## src/rtl/mult_batch_seq_pkg.sv

```systemverilog
// rtl/mult_batch_seq_pkg.sv - shared state encodings and timing helper for mult_batch_seq (macro: SIGNED_MULT_EN)
package mult_pkg;

  typedef enum logic [2:0] {
    ST_IDLE   = 3'd0,
    ST_LOAD_A = 3'd1,
    ST_LOAD_B = 3'd2,
    ST_MULT   = 3'd3,
    ST_WRITE  = 3'd4,
    ST_DONE   = 3'd5
  } state_e;

  // Two operand fetches, DATA_W multiply steps, one write.
  function automatic int unsigned pair_latency(input int unsigned data_w);
    return data_w + 3;
  endfunction

endpackage

```

## src/rtl/mult_batch_seq_if.sv

```systemverilog
// rtl/mult_batch_seq_if.sv - operand ROM read port and result RAM write port (macro: SIGNED_MULT_EN)
interface mult_batch_seq_if #(
  parameter int DATA_W = 4,
  parameter int ROM_AW = 3,
  parameter int RAM_AW = 3
);
  logic [ROM_AW-1:0]   rom_addr;
  logic [DATA_W-1:0]   rom_data;
  logic                ram_we;
  logic [RAM_AW-1:0]   ram_addr;
  logic [2*DATA_W-1:0] ram_wdata;

  modport master (
    output rom_addr,
    input  rom_data,
    output ram_we,
    output ram_addr,
    output ram_wdata
  );

  modport slave (
    input  rom_addr,
    output rom_data,
    input  ram_we,
    input  ram_addr,
    input  ram_wdata
  );
endinterface

```

## src/rtl/mult_batch_seq_shift_add_mult.sv

```systemverilog
// rtl/mult_batch_seq_shift_add_mult.sv - one-bit-per-cycle shift-add multiplier (macro: SIGNED_MULT_EN)
module shift_add_mult #(
  parameter int DATA_W = 4
) (
  input  logic                clk,
  input  logic                reset,
  input  logic                load,
  input  logic [DATA_W-1:0]   a,
  input  logic [DATA_W-1:0]   b,
`ifdef SIGNED_MULT_EN
  input  logic                is_signed,
`endif
  output logic                busy,
  output logic                valid,
  output logic [2*DATA_W-1:0] p
);

  localparam int CW = $clog2(DATA_W + 1);

  logic [2*DATA_W-1:0] mcand_q;
  logic [2*DATA_W-1:0] p_q;
  logic [DATA_W-1:0]   mplier_q;
  logic [CW-1:0]       bit_q;
  logic                busy_q;
  logic                valid_q;
  logic                sgn_q;
  logic                load_sgn;
  logic                last_step;

`ifdef SIGNED_MULT_EN
  assign load_sgn = is_signed;
`else
  assign load_sgn = 1'b0;
`endif

  assign last_step = (bit_q == CW'(DATA_W - 1));

  // Signed: the multiplier MSB carries weight -2^(DATA_W-1), so its partial product is subtracted.
  always_ff @(posedge clk) begin
    if (!reset) begin
      mcand_q  <= '0;
      p_q      <= '0;
      mplier_q <= '0;
      bit_q    <= '0;
      busy_q   <= 1'b0;
      valid_q  <= 1'b0;
      sgn_q    <= 1'b0;
    end else if (load) begin
      mcand_q  <= {{DATA_W{a[DATA_W-1] & load_sgn}}, a};
      p_q      <= '0;
      mplier_q <= b;
      bit_q    <= '0;
      busy_q   <= 1'b1;
      valid_q  <= 1'b0;
      sgn_q    <= load_sgn;
    end else if (busy_q) begin
      if (mplier_q[0]) begin
        p_q <= (last_step && sgn_q) ? p_q - mcand_q : p_q + mcand_q;
      end
      mcand_q  <= mcand_q << 1;
      mplier_q <= mplier_q >> 1;
      bit_q    <= bit_q + CW'(1);
      if (last_step) begin
        busy_q  <= 1'b0;
        valid_q <= 1'b1;
      end
    end
  end

  assign busy  = busy_q;
  assign valid = valid_q;
  assign p     = p_q;

endmodule

```

## src/rtl/mult_batch_seq.sv

```systemverilog
// rtl/mult_batch_seq.sv - batch ROM->multiply->RAM sequencer top (macro: SIGNED_MULT_EN adds is_signed)
module mult_batch_seq
  import mult_pkg::*;
#(
  parameter int DATA_W = 4,
  parameter int ROM_AW = 3,
  parameter int RAM_AW = 3
) (
  input  logic              clk,
  input  logic              reset,
  input  logic              start,
  input  logic [ROM_AW-1:0] src_base,
  input  logic [RAM_AW-1:0] dst_base,
  input  logic [RAM_AW:0]   count,
`ifdef SIGNED_MULT_EN
  input  logic              is_signed,
`endif
  mult_batch_seq_if.master  mem,
  output logic              busy,
  output logic              done,
  output logic [2:0]        st_debug
);

  localparam int KW = RAM_AW + 1;
  localparam int CW = $clog2(DATA_W + 1);

  state_e              state_q;
  logic [ROM_AW-1:0]   rom_addr_q;
  logic [RAM_AW-1:0]   ram_addr_q;
  logic [RAM_AW-1:0]   dst_q;
  logic [KW-1:0]       cnt_q;
  logic [KW-1:0]       k_q;
  logic [DATA_W-1:0]   a_q;
  logic [CW-1:0]       bit_q;
  logic                ram_we_q;
  logic                busy_q;
  logic                done_q;
  logic                sgn_q;
  logic                mult_busy;
  logic                mult_valid;
  logic [2*DATA_W-1:0] mult_p;
  logic                unused_mult;

  assign unused_mult = mult_busy ^ mult_valid;

  shift_add_mult #(.DATA_W(DATA_W)) u_mult (
    .clk       (clk),
    .reset     (reset),
    .load      (state_q == ST_LOAD_B),
    .a         (a_q),
    .b         (mem.rom_data),
`ifdef SIGNED_MULT_EN
    .is_signed (sgn_q),
`endif
    .busy      (mult_busy),
    .valid     (mult_valid),
    .p         (mult_p)
  );

  // rom_addr_q doubles as the operand pointer: +1 after each fetch walks src_base+2k, +2k+1.
  always_ff @(posedge clk) begin
    if (!reset) begin
      state_q    <= ST_IDLE;
      rom_addr_q <= '0;
      ram_addr_q <= '0;
      dst_q      <= '0;
      cnt_q      <= '0;
      k_q        <= '0;
      a_q        <= '0;
      bit_q      <= '0;
      ram_we_q   <= 1'b0;
      busy_q     <= 1'b0;
      done_q     <= 1'b0;
      sgn_q      <= 1'b0;
    end else begin
      case (state_q)
        ST_IDLE: begin
          if (start) begin
            busy_q <= 1'b1;
`ifdef SIGNED_MULT_EN
            sgn_q  <= is_signed;
`endif
            if (count != '0) begin
              rom_addr_q <= src_base;
              dst_q      <= dst_base;
              cnt_q      <= count;
              k_q        <= '0;
              state_q    <= ST_LOAD_A;
            end else begin
              done_q  <= 1'b1;
              state_q <= ST_DONE;
            end
          end
        end
        ST_LOAD_A: begin
          a_q        <= mem.rom_data;
          rom_addr_q <= rom_addr_q + ROM_AW'(1);
          state_q    <= ST_LOAD_B;
        end
        ST_LOAD_B: begin
          bit_q   <= '0;
          state_q <= ST_MULT;
        end
        ST_MULT: begin
          bit_q <= bit_q + CW'(1);
          if (bit_q == CW'(DATA_W - 1)) begin
            ram_we_q   <= 1'b1;
            ram_addr_q <= dst_q + k_q[RAM_AW-1:0];
            state_q    <= ST_WRITE;
          end
        end
        ST_WRITE: begin
          ram_we_q   <= 1'b0;
          k_q        <= k_q + KW'(1);
          rom_addr_q <= rom_addr_q + ROM_AW'(1);
          if (k_q + KW'(1) == cnt_q) begin
            done_q  <= 1'b1;
            state_q <= ST_DONE;
          end else begin
            state_q <= ST_LOAD_A;
          end
        end
        ST_DONE: begin
          done_q  <= 1'b0;
          busy_q  <= 1'b0;
          state_q <= ST_IDLE;
        end
        default: begin
          state_q <= ST_IDLE;
        end
      endcase
    end
  end

  assign mem.rom_addr  = rom_addr_q;
  assign mem.ram_we    = ram_we_q;
  assign mem.ram_addr  = ram_addr_q;
  assign mem.ram_wdata = mult_p;
  assign busy          = busy_q;
  assign done          = done_q;
  assign st_debug      = state_q;

endmodule

```

## src/flat_wrapper.sv

```systemverilog
// flat-port wrapper written by rule: the top's interface ports become plain ports
module mult_batch_seq_flat import mult_pkg::*;
#(
  parameter int DATA_W = 4,
  parameter int ROM_AW = 3,
  parameter int RAM_AW = 3
)
  (clk, reset, start, src_base, dst_base, count, busy, done, st_debug, mem_rom_addr, mem_rom_data, mem_ram_we, mem_ram_addr, mem_ram_wdata);
  mult_batch_seq_if #(.DATA_W(DATA_W), .ROM_AW(ROM_AW), .RAM_AW(RAM_AW)) mem_i ();
  input  logic clk;
  input  logic reset;
  input  logic start;
  input  logic [ROM_AW-1:0] src_base;
  input  logic [RAM_AW-1:0] dst_base;
  input  logic [RAM_AW:0] count;
  output logic busy;
  output logic done;
  output logic [2:0] st_debug;
  output wire logic [$bits(mem_i.rom_addr)-1:0] mem_rom_addr;
  input wire logic [$bits(mem_i.rom_data)-1:0] mem_rom_data;
  output wire logic [$bits(mem_i.ram_we)-1:0] mem_ram_we;
  output wire logic [$bits(mem_i.ram_addr)-1:0] mem_ram_addr;
  output wire logic [$bits(mem_i.ram_wdata)-1:0] mem_ram_wdata;
  assign mem_rom_addr = mem_i.rom_addr;
  assign mem_i.rom_data = mem_rom_data;
  assign mem_ram_we = mem_i.ram_we;
  assign mem_ram_addr = mem_i.ram_addr;
  assign mem_ram_wdata = mem_i.ram_wdata;
  mult_batch_seq #(.DATA_W(DATA_W), .ROM_AW(ROM_AW), .RAM_AW(RAM_AW)) u_core (.clk(clk), .reset(reset), .start(start), .src_base(src_base), .dst_base(dst_base), .count(count), .mem(mem_i), .busy(busy), .done(done), .st_debug(st_debug));
endmodule
```

## config.mk

```make
export PLATFORM = ihp-sg13g2
export DESIGN_NAME = mult_batch_seq_flat
export DESIGN_NICKNAME = d
export VERILOG_FILES = /design/src/rtl/mult_batch_seq_pkg.sv /design/src/rtl/mult_batch_seq_if.sv /design/src/rtl/mult_batch_seq_shift_add_mult.sv /design/src/rtl/mult_batch_seq.sv /design/src/flat_wrapper.sv
export SDC_FILE = /design/constraint.sdc
export NUM_CORES = 1
export LEC_CHECK = 0
export ABC_AREA = 1
export CAP_MARGIN = 5
export CORE_ASPECT_RATIO = 1.4
export CORE_MARGIN = 22
export CORE_UTILIZATION = 50
export DETAILED_ROUTE_END_ITERATION = 8
export DONT_BUFFER_PORTS = 1
export PLACE_DENSITY = 0.72
export SLEW_MARGIN = 20
export SYNTH_ARGS = -nofsm -noshare
export SYNTH_HDL_FRONTEND = slang
export SYNTH_HIERARCHICAL = 1
export SYNTH_SLANG_ARGS = --single-unit
```

## constraint.sdc

```tcl
create_clock -name clk -period 1.6 [get_ports clk]
set_clock_uncertainty 0.05 [all_clocks]
set_input_delay 0.08 -clock clk [delete_from_list [all_inputs] [get_ports clk]]
set_output_delay 0.08 -clock clk [all_outputs]
set_load 0.02 [all_outputs]
```

---- After elaboration in Yosys (flattened, before gate mapping) ----
Index checks and enable logic that the tools add are counted.
word-level totals
  bits in registers ....................... 54
  input port bits ......................... 17
  word-level logic and storage cells ...... 83
cells by class
  $add $sub $neg .......................... 6
  eq/ne operators ......................... 13
  mux-type cells .......................... 27
  bitwise operators ....................... 1
  reduce and logical (&&, ||, !) cells .... 20
operators by type and width
  operator                                                                 number
  3-bit two-way mux                                                        6
  4-bit two-way mux                                                        4
  8-bit two-way mux                                                        2
  3-bit one-hot mux with 5 select lines                                    1
  3-bit by 2-bit == test with 1-bit output, second input constant          4
  3-bit one-hot mux with 2 select lines                                    2
  2-bit nonzero test                                                       6
  2-bit AND reduction                                                      5
  3-bit by 1-bit adder with 3-bit output, second input constant            3
  3-bit AND reduction                                                      3
  8-bit adder                                                              1
  1-bit two-way mux                                                        8
  4-bit one-hot mux with 2 select lines                                    1
  3-bit == test, second input constant                                     2
  2-bit by 1-bit inequality test with 1-bit output, second input constant  3
  4-bit by 1-bit adder with 4-bit output, second input constant            1
  4-bit == test                                                            1
  2-bit inequality test, second input constant                             2
  1-bit one-hot mux with 2 select lines                                    2
  4-bit AND reduction                                                      1
  4-bit nonzero test                                                       1
  2-bit OR reduction                                                       2
  3-bit adder                                                              1
  3-bit by 1-bit == test with 1-bit output, second input constant          1
  4 further kinds                                                          4

---- Longest topological paths before layout ----
Gate-level depths: netlist (run 1).
  depth after elaboration ................. 4
  depth in mapped cells ................... 15

---- Hierarchy ----
Netlist (run 1), hierarchy kept.
modules (own cells, without submodules)
  module          instances  cells an instance  area each (µm²)
  mult_batch_seq  1          196                2937.5
  shift_add_mult  1          146                2329.6

---- Worst setup path before layout (run 1) ----
Ideal clock, no wire load.
  path type ............................... reg-to-reg
  start point ............................. register u_core.u_mult.p_q[0] (netlist: u_core/u_mult/p[0])
  end point ............................... register u_core.u_mult.p_q[7] (netlist: u_core/u_mult/p[7])
  library setup time ...................... 0.125 ns
  arrival ................................. 1.040 ns
  required time ........................... 1.425 ns
  setup slack ............................. 0.385 ns
  cell stages (with the launch flop) ...... 16
  clock period less this slack ............ 1.215 ns
  path through ............................ dfrbpq_1 -> nand2_2 -> o21ai_1 -> nand2_1 -> nand2_2 -> nand2_2 -> nand2_2 -> nand2_2 -> nand2_2 -> nand2_2 -> nand2_2 -> nand2_2 -> nand2_2 -> nand2_2 -> nand2_2 -> a21oi_2
between the ends
  word-level cells in the longest chain between the ends .. 1
RTL lines
  element                   RTL line                             text
  start: declaration        mult_batch_seq_shift_add_mult.sv:21  logic [2*DATA_W-1:0] p_q;
  start signal: assignment  mult_batch_seq_shift_add_mult.sv:58  p_q <= (last_step && sgn_q) ? p_q - mcand_q : p_q + mcand_q;
  8-bit adder               mult_batch_seq_shift_add_mult.sv:58
No other way between the ends.
A chain may end at the register's enable or synchronous reset.

==> results of run 1 <==
==> sequential cells by signal (all words and copies together) (netlist names) <==
name / count
u_core/u_mult/mcand_q: 8
u_core/u_mult/p: 8
u_core/a_q: 4
u_core/cnt_q: 4
u_core/k_q: 4
u_core/u_mult/mplier_q: 4
u_core/bit_q: 3
u_core/dst_q: 3
u_core/mem.ram_addr: 3
u_core/mem.rom_addr: 3
u_core/st_debug: 3
u_core/u_mult/bit_q: 3
u_core/busy: 1
u_core/done: 1
u_core/mem.ram_we: 1
u_core/u_mult/busy: 1
==> cell usage in the layout, fill, tap and decap left out, drive strengths merged <==
cell type / n
a21oi: 49
a221oi: 3
a22oi: 2
buf: 32
dfrbpq: 54
dlygate4sd3: 16
inv: 41
nand2: 54
nand2b: 10
nand3: 15
nand4: 4
nor2: 24
nor2b: 2
nor3: 10
nor4: 1
o21ai: 38
tiehi: 54
xnor2: 11
xor2: 9
==> power by group through the flow <==
stage	Clock (uW)	Sequential (uW)	Combinational (uW)
after floorplan	0	2170	412
after CTS	517	2150	548
after global routing	566	2170	629
after global placement	0	2180	502
after detailed placement	0	2180	512
final	495	2150	555
==> critical path: stages <==
cell and delay, ns:
dlygate4sd3_1 0.38, buf_1 0.19, buf_2 0.18, buf_1 0.20, o21ai_1 0.08, dlygate4sd3_1 0.39, a21oi_1 0.06
==> worst paths after layout <==
path	endpoint	cells past startpoint	startpoint
max	u_core/cnt_q[0]$_SDFFE_PN0P_	7	reset
max reg2reg	u_core/u_mult/p[7]$_SDFFE_PP0P_	14	u_core/u_mult/p[0]$_SDFFE_PP0P_
min reg2reg	u_core/cnt_q[0]$_SDFFE_PN0P_	2	u_core/cnt_q[0]$_SDFFE_PN0P_
min	u_core/cnt_q[1]$_SDFFE_PN0P_	3	start
==> stage by stage <==
| step | cell area (um^2) | instances | hold slack (ns) |
|---|---|---|---|
| 2_1_floorplan | 5580 | 391 | 0.121 |
| 3_3_place_gp | 5590 | 398 | 0.130 |
| 3_5_place_dp | 5590 | 398 | 0.131 |
| 4_1_cts | 5990 | 425 | 0.0668 |
| 5_1_grt | 6020 | 429 | 0.0771 |
| 6_report | 6020 | 429 | 0.0722 |
==> repair_timing <==
action	CTS	global route
endpoints found under the setup margin	0	1
hold buffers	16	0
gates resized for setup	0	1
endpoints found under the hold margin	31	0
setup buffers	0	1
==> cell type report <==
| type | count | area [um^2] |
|---|---|---|
| clock inverters | 2 | 10.9 |
| repair buffers | 39 | 432 |
| tie cells | 54 | 392 |
| multi-input cells | 232 | 2190 |
| inverters | 39 | 223 |
| flip-flops and latches | 54 | 2650 |
| fillers | 544 | 4050 |
| clock buffers | 9 | 131 |
==> routing by layer <==
layer   GRT usage [%]  wire, um  up-vias
Metal1              -         -     1287
Metal3           8.04      3280       47
Metal5              0         0        -
Metal2           16.4      5210     1026
Metal4              0       163        0
==> impl_metrics.env, run 1 <==
export IMPL_status="complete, no violations"
export IMPL_fanout_violations=0
export IMPL_tns_ns=0
export IMPL_nets=446
export IMPL_die_w_um=130
export IMPL_setup_viol=0
export IMPL_drv_cap=0
export IMPL_diodes=0
export IMPL_layout_drive_gt1_share_pct=8.62
export IMPL_place_hpwl_mm=6.55
export IMPL_layout_setup_ws_ns=0.115
export IMPL_vias_per_cell=5.50
export IMPL_clkSlewWorstSetupHoldPaths_ns=0.05
export IMPL_cts_made_buffers=9
export IMPL_cts_sinks=54
export IMPL_place_gp_congestion=0.495
export IMPL_grt_pass1_wl_mm=13.9
export IMPL_cts_htree_levels=3
export IMPL_routed_wl_mm=8.65
export IMPL_syn_inst=339
export IMPL_pre_cts_slack_ns=0.280
export IMPL_cts_buffer_depth=2
export IMPL_power_frac_clock_pct=15.5
export IMPL_die_area_mm2=0.0214
export IMPL_ir_drop_mv=4.59
export IMPL_start_util_pct=51.7
export IMPL_power_uw=3200
export IMPL_worstPathMaxFanout=8
export IMPL_cp_start_kind="input port"
export IMPL_power_switching_uw=732
export IMPL_rsz0062_at_grt="no"
export IMPL_core_mm2=0.0101
export IMPL_pin_count=37
export IMPL_vias=2360
export IMPL_drc=0
export IMPL_hold_violations=0
export IMPL_drtIter0Drc=91
export IMPL_worstPathArrival_ns=1.56
export IMPL_postRouteAntennaNets=0
export IMPL_power_frac_comb_pct=17.3
export IMPL_wl_per_cell_um=20.2
export IMPL_cp_end_kind="flip-flop"
export IMPL_critPathKind="input port to flip-flop"
export IMPL_cp_required_ns=1.67
export IMPL_fin_crit_sh_pct=92.8
export IMPL_grtUsageTotal_pct=5.81
export IMPL_max_slew_margin_pct=88.3
export IMPL_switching_share_pct=22.9
export IMPL_max_freq_mhz=673
export IMPL_clock_latency_ns=0.24
export IMPL_p_leak_uw=0.277
export IMPL_internal_power_uw=2470
export IMPL_areaGrowthSynthToFinish_pct=15.7
export IMPL_grt_max_degree=24
export IMPL_r2r_setup_slack_ns=0.28
export IMPL_maxSlewViolCount=0
export IMPL_grt_ovfl_total=0
export IMPL_final_util_pct=59.8
export IMPL_tightest_slew_ns=0.293
export IMPL_taps=0
export IMPL_yosys_warnings=5
export IMPL_hold_path_class="input port to flip-flop"
export IMPL_first_pass_iters=4
export IMPL_cts_tree="built"
export IMPL_antenna_found_initial=0
export IMPL_port_buffers=0
export IMPL_min_period_ns=1.48
export IMPL_grt_pass1_vias=2280
export IMPL_p_seq_share_pct=67.2
export IMPL_die_h_um=165
export IMPL_fp_row_count=31
export IMPL_p_per_area_mw_per_mm2=532
export IMPL_cts_root_buf="buf_4"
export IMPL_syn_cell_area_mm2=0.00520
export IMPL_synth_area_per_cell_um2=15.4
(Power assumes the default switching activity.)
==> run 2, diff against run 1 <==
- HOLD_SLACK_MARGIN: default -> 0.15
==> impl_metrics.env, run 2 (synthesized netlist as in run 1, its figures left out) <==
export IMPL_status="complete, but fails checks"
export IMPL_layout_common_cells="54 x dfrbpq_1, 54 x tiehi, 48 x a21oi_1"
export IMPL_cts_sinks=54
export IMPL_violations="setup timing"
export IMPL_slowest_stage="dlygate4sd3_1"
export IMPL_cts_tree="built"
export IMPL_fill_cells=535
export IMPL_crit_top_cell="dlygate4sd3_1"
export IMPL_grtUsageTotal_pct=5.88
export IMPL_drv_cap=0
export IMPL_clock_latency_ns=0.24
export IMPL_path_cells="dlygate4sd3_1 -> nor2_1 -> nand2_2 -> dlygate4sd3_1 -> nor2_1 -> nor3_1 -> dlygate4sd3_1 -> a21oi_1"
export IMPL_start_util_pct=51.7
export IMPL_drtIter0Drc=113
export IMPL_hold_violations=0
export IMPL_cp_start_kind="input port"
export IMPL_pin_count=37
export IMPL_p_per_area_mw_per_mm2=528
export IMPL_ir_drop_mv=4.61
export IMPL_min_period_ns=1.60
export IMPL_cts_htree_levels=3
export IMPL_fp_row_count=31
export IMPL_pre_cts_slack_ns=0.280
export IMPL_switching_share_pct=22.8
export IMPL_hold_path_class="flip-flop to flip-flop"
export IMPL_layout_setup_ws_ns=-0.00344
export IMPL_diodes=0
export IMPL_critPathBufInv=3
export IMPL_tightest_slew_ns=0.293
export IMPL_die_w_um=130
export IMPL_clkSlewWorstSetupHoldPaths_ns=0.05
export IMPL_power_frac_clock_pct=15.3
export IMPL_worstPathMaxFanout=2
export IMPL_critPathMaxStageDelay_ns=0.40
export IMPL_grt_pass1_vias=2300
export IMPL_cts_made_buffers=9
export IMPL_final_util_pct=60.4
export IMPL_r2r_setup_slack_ns=0.17
export IMPL_vias=2385
export IMPL_p_seq_share_pct=67.0
export IMPL_cts_buffer_depth=2
export IMPL_port_buffers=0
export IMPL_max_slew_margin_pct=88.3
export IMPL_die_area_mm2=0.0214
export IMPL_die_h_um=165
export IMPL_place_gp_congestion=0.495
export IMPL_cp_end_kind="flip-flop"
export IMPL_areaGrowthSynthToFinish_pct=16.9
export IMPL_grt_max_degree=24
export IMPL_power_frac_comb_pct=17.7
export IMPL_cts_root_buf="buf_4"
export IMPL_taps=0
export IMPL_max_freq_mhz=624
export IMPL_cp_required_ns=1.67
export IMPL_internal_power_uw=2480
export IMPL_layout_drive_gt1_share_pct=8.78
export IMPL_drc=0
export IMPL_nets=450
export IMPL_place_hpwl_mm=6.55
export IMPL_worstPathArrival_ns=1.67
export IMPL_antenna_found_initial=0
export IMPL_vias_per_cell=5.51
export IMPL_critPathKind="input port to flip-flop"
export IMPL_core_mm2=0.0101
export IMPL_tns_ns=-0.00344
export IMPL_postRouteAntennaNets=0
export IMPL_setup_viol=1
export IMPL_maxSlewViolCount=0
export IMPL_fin_crit_sh_pct=100
export IMPL_power_switching_uw=734
export IMPL_grt_pass1_wl_mm=14.1
export IMPL_first_pass_iters=4
export IMPL_fanout_violations=0
export IMPL_critPathTopFamily="buffers and inverters"
export IMPL_grt_ovfl_total=0
export IMPL_p_leak_uw=0.276
export IMPL_routed_wl_mm=8.80
export IMPL_wl_per_cell_um=20.3
## run 2: cell type report
cell class	count	area, um^2	area share, %
tie cells	54	392	6.44
inverters	39	223	3.67
clock inverters	2	10.9	0.179
clock buffers	9	131	2.15
repair buffers	43	486	8.00
flip-flops and latches	54	2650	43.5
multi-input cells	232	2190	36.1
## run 2: worst min-delay path, stage by stage, from the launching register on
cell and delay (ns):
dfrbpq_1 0.19, inv_1 0.03, a21oi_1 0.05
## run 2: layer usage
metal	GRT usage (%)	routed length [um]
Metal2	16.8	5280
Metal4	0	249
Metal3	7.99	3270
Metal5	0	0
## run 2: repair_timing
action | 4_1_cts | 5_1_grt
resized for setup | 0 | 2
setup buffers | 0 | 1
setup endpoints to repair | 0 | 2
hold buffers | 19 | 0
hold endpoints to repair | 37 | 0
## run 2: worst paths after layout
kind	depth (start not counted)	endpoint	start
hold / removal	2	u_core/cnt_q[0]$_SDFFE_PN0P_	u_core/cnt_q[0]$_SDFFE_PN0P_
hold reg to reg	2	u_core/cnt_q[0]$_SDFFE_PN0P_	u_core/cnt_q[0]$_SDFFE_PN0P_
setup / recovery	8	u_core/st_debug[2]$_SDFFE_PN0P_	count[0]
setup reg to reg	7	u_core/st_debug[2]$_SDFFE_PN0P_	u_core/st_debug[1]$_SDFFE_PN0P_
## run 2: power groups by stage
| stage | Clock [uW] | Sequential, uW | Combinational, uW |
|---|---|---|---|
| final | 493 | 2150 | 569 |
| after detailed placement | 0 | 2180 | 512 |
| after global routing | 566 | 2170 | 642 |
| after global placement | 0 | 2180 | 502 |
| after floorplan | 0 | 2170 | 412 |
| after CTS | 517 | 2150 | 560 |
## run 2: per-stage QoR
stage                     total power, uW  cells  instance area (um^2)  hold WS, ns
after global placement               2680    398                  5590        0.130
after detailed placement             2690    398                  5590        0.131
after floorplan                      2580    391                  5580        0.121
after CTS                            3230    428                  6040        0.251
after global routing                 3370    433                  6080        0.267
final                                3210    433                  6080        0.249
==> run 3, diff against run 2 <==
--- a/config.mk
+++ b/config.mk
@@ -7,5 +7,5 @@
 export LEC_CHECK = 0
 export ABC_AREA = 1
-export CAP_MARGIN = 5
+export CAP_MARGIN = 20
 export CORE_ASPECT_RATIO = 1.4
 export CORE_MARGIN = 22
==> constraint.sdc (replaced) <==
create_clock -name clk -period 1.6 [get_ports clk]
set_clock_uncertainty 0.05 [all_clocks]
set_input_delay 0.16 -clock clk [delete_from_list [all_inputs] [get_ports clk]]
set_output_delay 0.16 -clock clk [all_outputs]
set_load 0.02 [all_outputs]
==> impl_metrics.env, run 3 (synthesized netlist as in run 1, its figures left out) <==
export IMPL_first_pass_iters=4
export IMPL_place_hpwl_mm=6.55
export IMPL_min_period_ns=1.45
export IMPL_worstPathArrival_ns=1.52
export IMPL_drv_cap=0
export IMPL_grt_ovfl_total=0
export IMPL_wl_per_cell_um=20.1
export IMPL_cts_root_buf="buf_4"
export IMPL_place_gp_congestion=0.495
export IMPL_max_slew_margin_pct=88.3
export IMPL_vias_per_cell=5.46
export IMPL_rr_startpoint="u_core/u_mult/p[0]$_SDFFE_PP0P_"
export IMPL_status="complete, no violations"
export IMPL_nets=446
export IMPL_port_buffers=0
export IMPL_p_per_area_mw_per_mm2=532
export IMPL_pin_count=37
export IMPL_startpoint="reset"
export IMPL_postRouteAntennaNets=0
export IMPL_cp_required_ns=1.67
export IMPL_p_seq_share_pct=67.2
export IMPL_dpl_instance_area_mm2=0.00559
export IMPL_start_util_pct=51.7
export IMPL_core_mm2=0.0101
export IMPL_final_util_pct=59.8
export IMPL_areaGrowthSynthToFinish_pct=15.7
export IMPL_power_frac_comb_pct=17.4
export IMPL_internal_power_uw=2470
export IMPL_diodes=0
export IMPL_hold_violations=0
export IMPL_cts_made_buffers=9
export IMPL_ir_drop_mv=4.57
export IMPL_grt_pass1_wl_mm=13.9
export IMPL_layout_common_cells="54 x dfrbpq_1, 54 x tiehi, 48 x a21oi_1"
export IMPL_switching_share_pct=22.8
export IMPL_worstPathMaxFanout=8
export IMPL_die_w_um=130
export IMPL_grt_max_degree=23
export IMPL_clkSlewWorstSetupHoldPaths_ns=0.05
export IMPL_r2r_setup_slack_ns=0.27
export IMPL_fp_row_count=31
export IMPL_cts_htree_levels=3
export IMPL_drc=0
export IMPL_routed_wl_mm=8.64
export IMPL_max_freq_mhz=689
export IMPL_grtUsageTotal_pct=5.82
export IMPL_power_frac_clock_pct=15.4
export IMPL_cts_buffer_depth=2
export IMPL_antenna_found_initial=0
export IMPL_hold_path_class="input port to flip-flop"
export IMPL_p_leak_uw=0.277
export IMPL_maxSlewViolCount=0
export IMPL_worst_r2r_cell_count=14
export IMPL_die_h_um=165
export IMPL_die_area_mm2=0.0214
export IMPL_power_switching_uw=732
export IMPL_stdcell_area_mm2=0.00602
export IMPL_fanout_violations=0
export IMPL_vias=2341
export IMPL_tns_ns=0
export IMPL_drtIter0Drc=92
export IMPL_fin_crit_sh_pct=90.7
export IMPL_clock_latency_ns=0.24
export IMPL_cp_start_kind="input port"
export IMPL_cp_end_kind="flip-flop"
export IMPL_taps=0
export IMPL_worstReg2RegEnd="u_core/u_mult/p[7]$_SDFFE_PP0P_"
export IMPL_setup_viol=0
export IMPL_grt_pass1_vias=2280
export IMPL_critPathKind="input port to flip-flop"
export IMPL_crit_end="u_core/cnt_q[1]$_SDFFE_PN0P_"
export IMPL_power_uw=3200
export IMPL_layout_drive_gt1_share_pct=8.39
export IMPL_cts_sinks=54
export IMPL_tightest_slew_ns=0.293
export IMPL_cts_tree="built"
export IMPL_rsz0062_at_grt="no"
-- run 3: layer usage --
layer / share of wire (%) / wire (um) / GRT usage [%]
Metal2: 61 / 5250 / 16.5
Metal3: 37 / 3240 / 8.02
Metal4: 1.8 / 157 / 0
Metal5: 0 / 0 / 0
-- run 3: worst min-delay path by stage --
stage              from                                      to  slack (ns)  depth (start not counted)
2_1_floorplan     reset  u_core/u_mult/mplier_q[1]$_SDFFE_PN0P_        0.20                          2
3_3_place_gp      reset            u_core/cnt_q[2]$_SDFFE_PN0P_        0.21                          2
3_5_place_dp      reset            u_core/cnt_q[0]$_SDFFE_PN0P_        0.21                          2
4_1_cts        count[1]                u_core/done$_SDFFE_PN0P_        0.15                          5
5_1_grt           start            u_core/cnt_q[0]$_SDFFE_PN0P_        0.16                          3
6_report          start            u_core/cnt_q[0]$_SDFFE_PN0P_        0.16                          3
-- run 3: final cells by class --
cell class	count	area, um^2
flip-flops and latches	54	2650
clock inverters	2	10.9
tie cells	54	392
multi-input cells	232	2190
fillers	547	4050
repair buffers	39	430
clock buffers	9	131
inverters	39	223
-- run 3: critical path, stage by stage --
cell           delay [ns]
dlygate4sd3_1        0.40
buf_1                0.20
buf_1                0.22
o21ai_1              0.07
dlygate4sd3_1        0.39
a21oi_1              0.07
-- run 3: timing repair --
item / 4_1_cts / 5_1_grt
gates resized for setup: 0 / 0
hold endpoints to repair: 34 / 0
setup buffers: 0 / 1
setup endpoints to repair: 0 / 2
hold buffers: 16 / 0
-- run 3: power by group through the flow --
stage / registers, uW / logic [uW] / clock network, uW
floorplan: 2170 / 412 / 0
global placement: 2180 / 502 / 0
detailed placement: 2180 / 512 / 0
CTS: 2150 / 550 / 517
global route: 2170 / 629 / 566
finish: 2150 / 556 / 494
-- run 3: through the flow --
step / std cells / setup WS, ns / hold WS (ns)
3_5_place_dp: 398 / 0.280 / 0.211
2_1_floorplan: 391 / 0.385 / 0.201
6_report: 429 / 0.149 / 0.156
4_1_cts: 425 / 0.00698 / 0.151
3_3_place_gp: 398 / 0.300 / 0.210
5_1_grt: 429 / 0.121 / 0.159
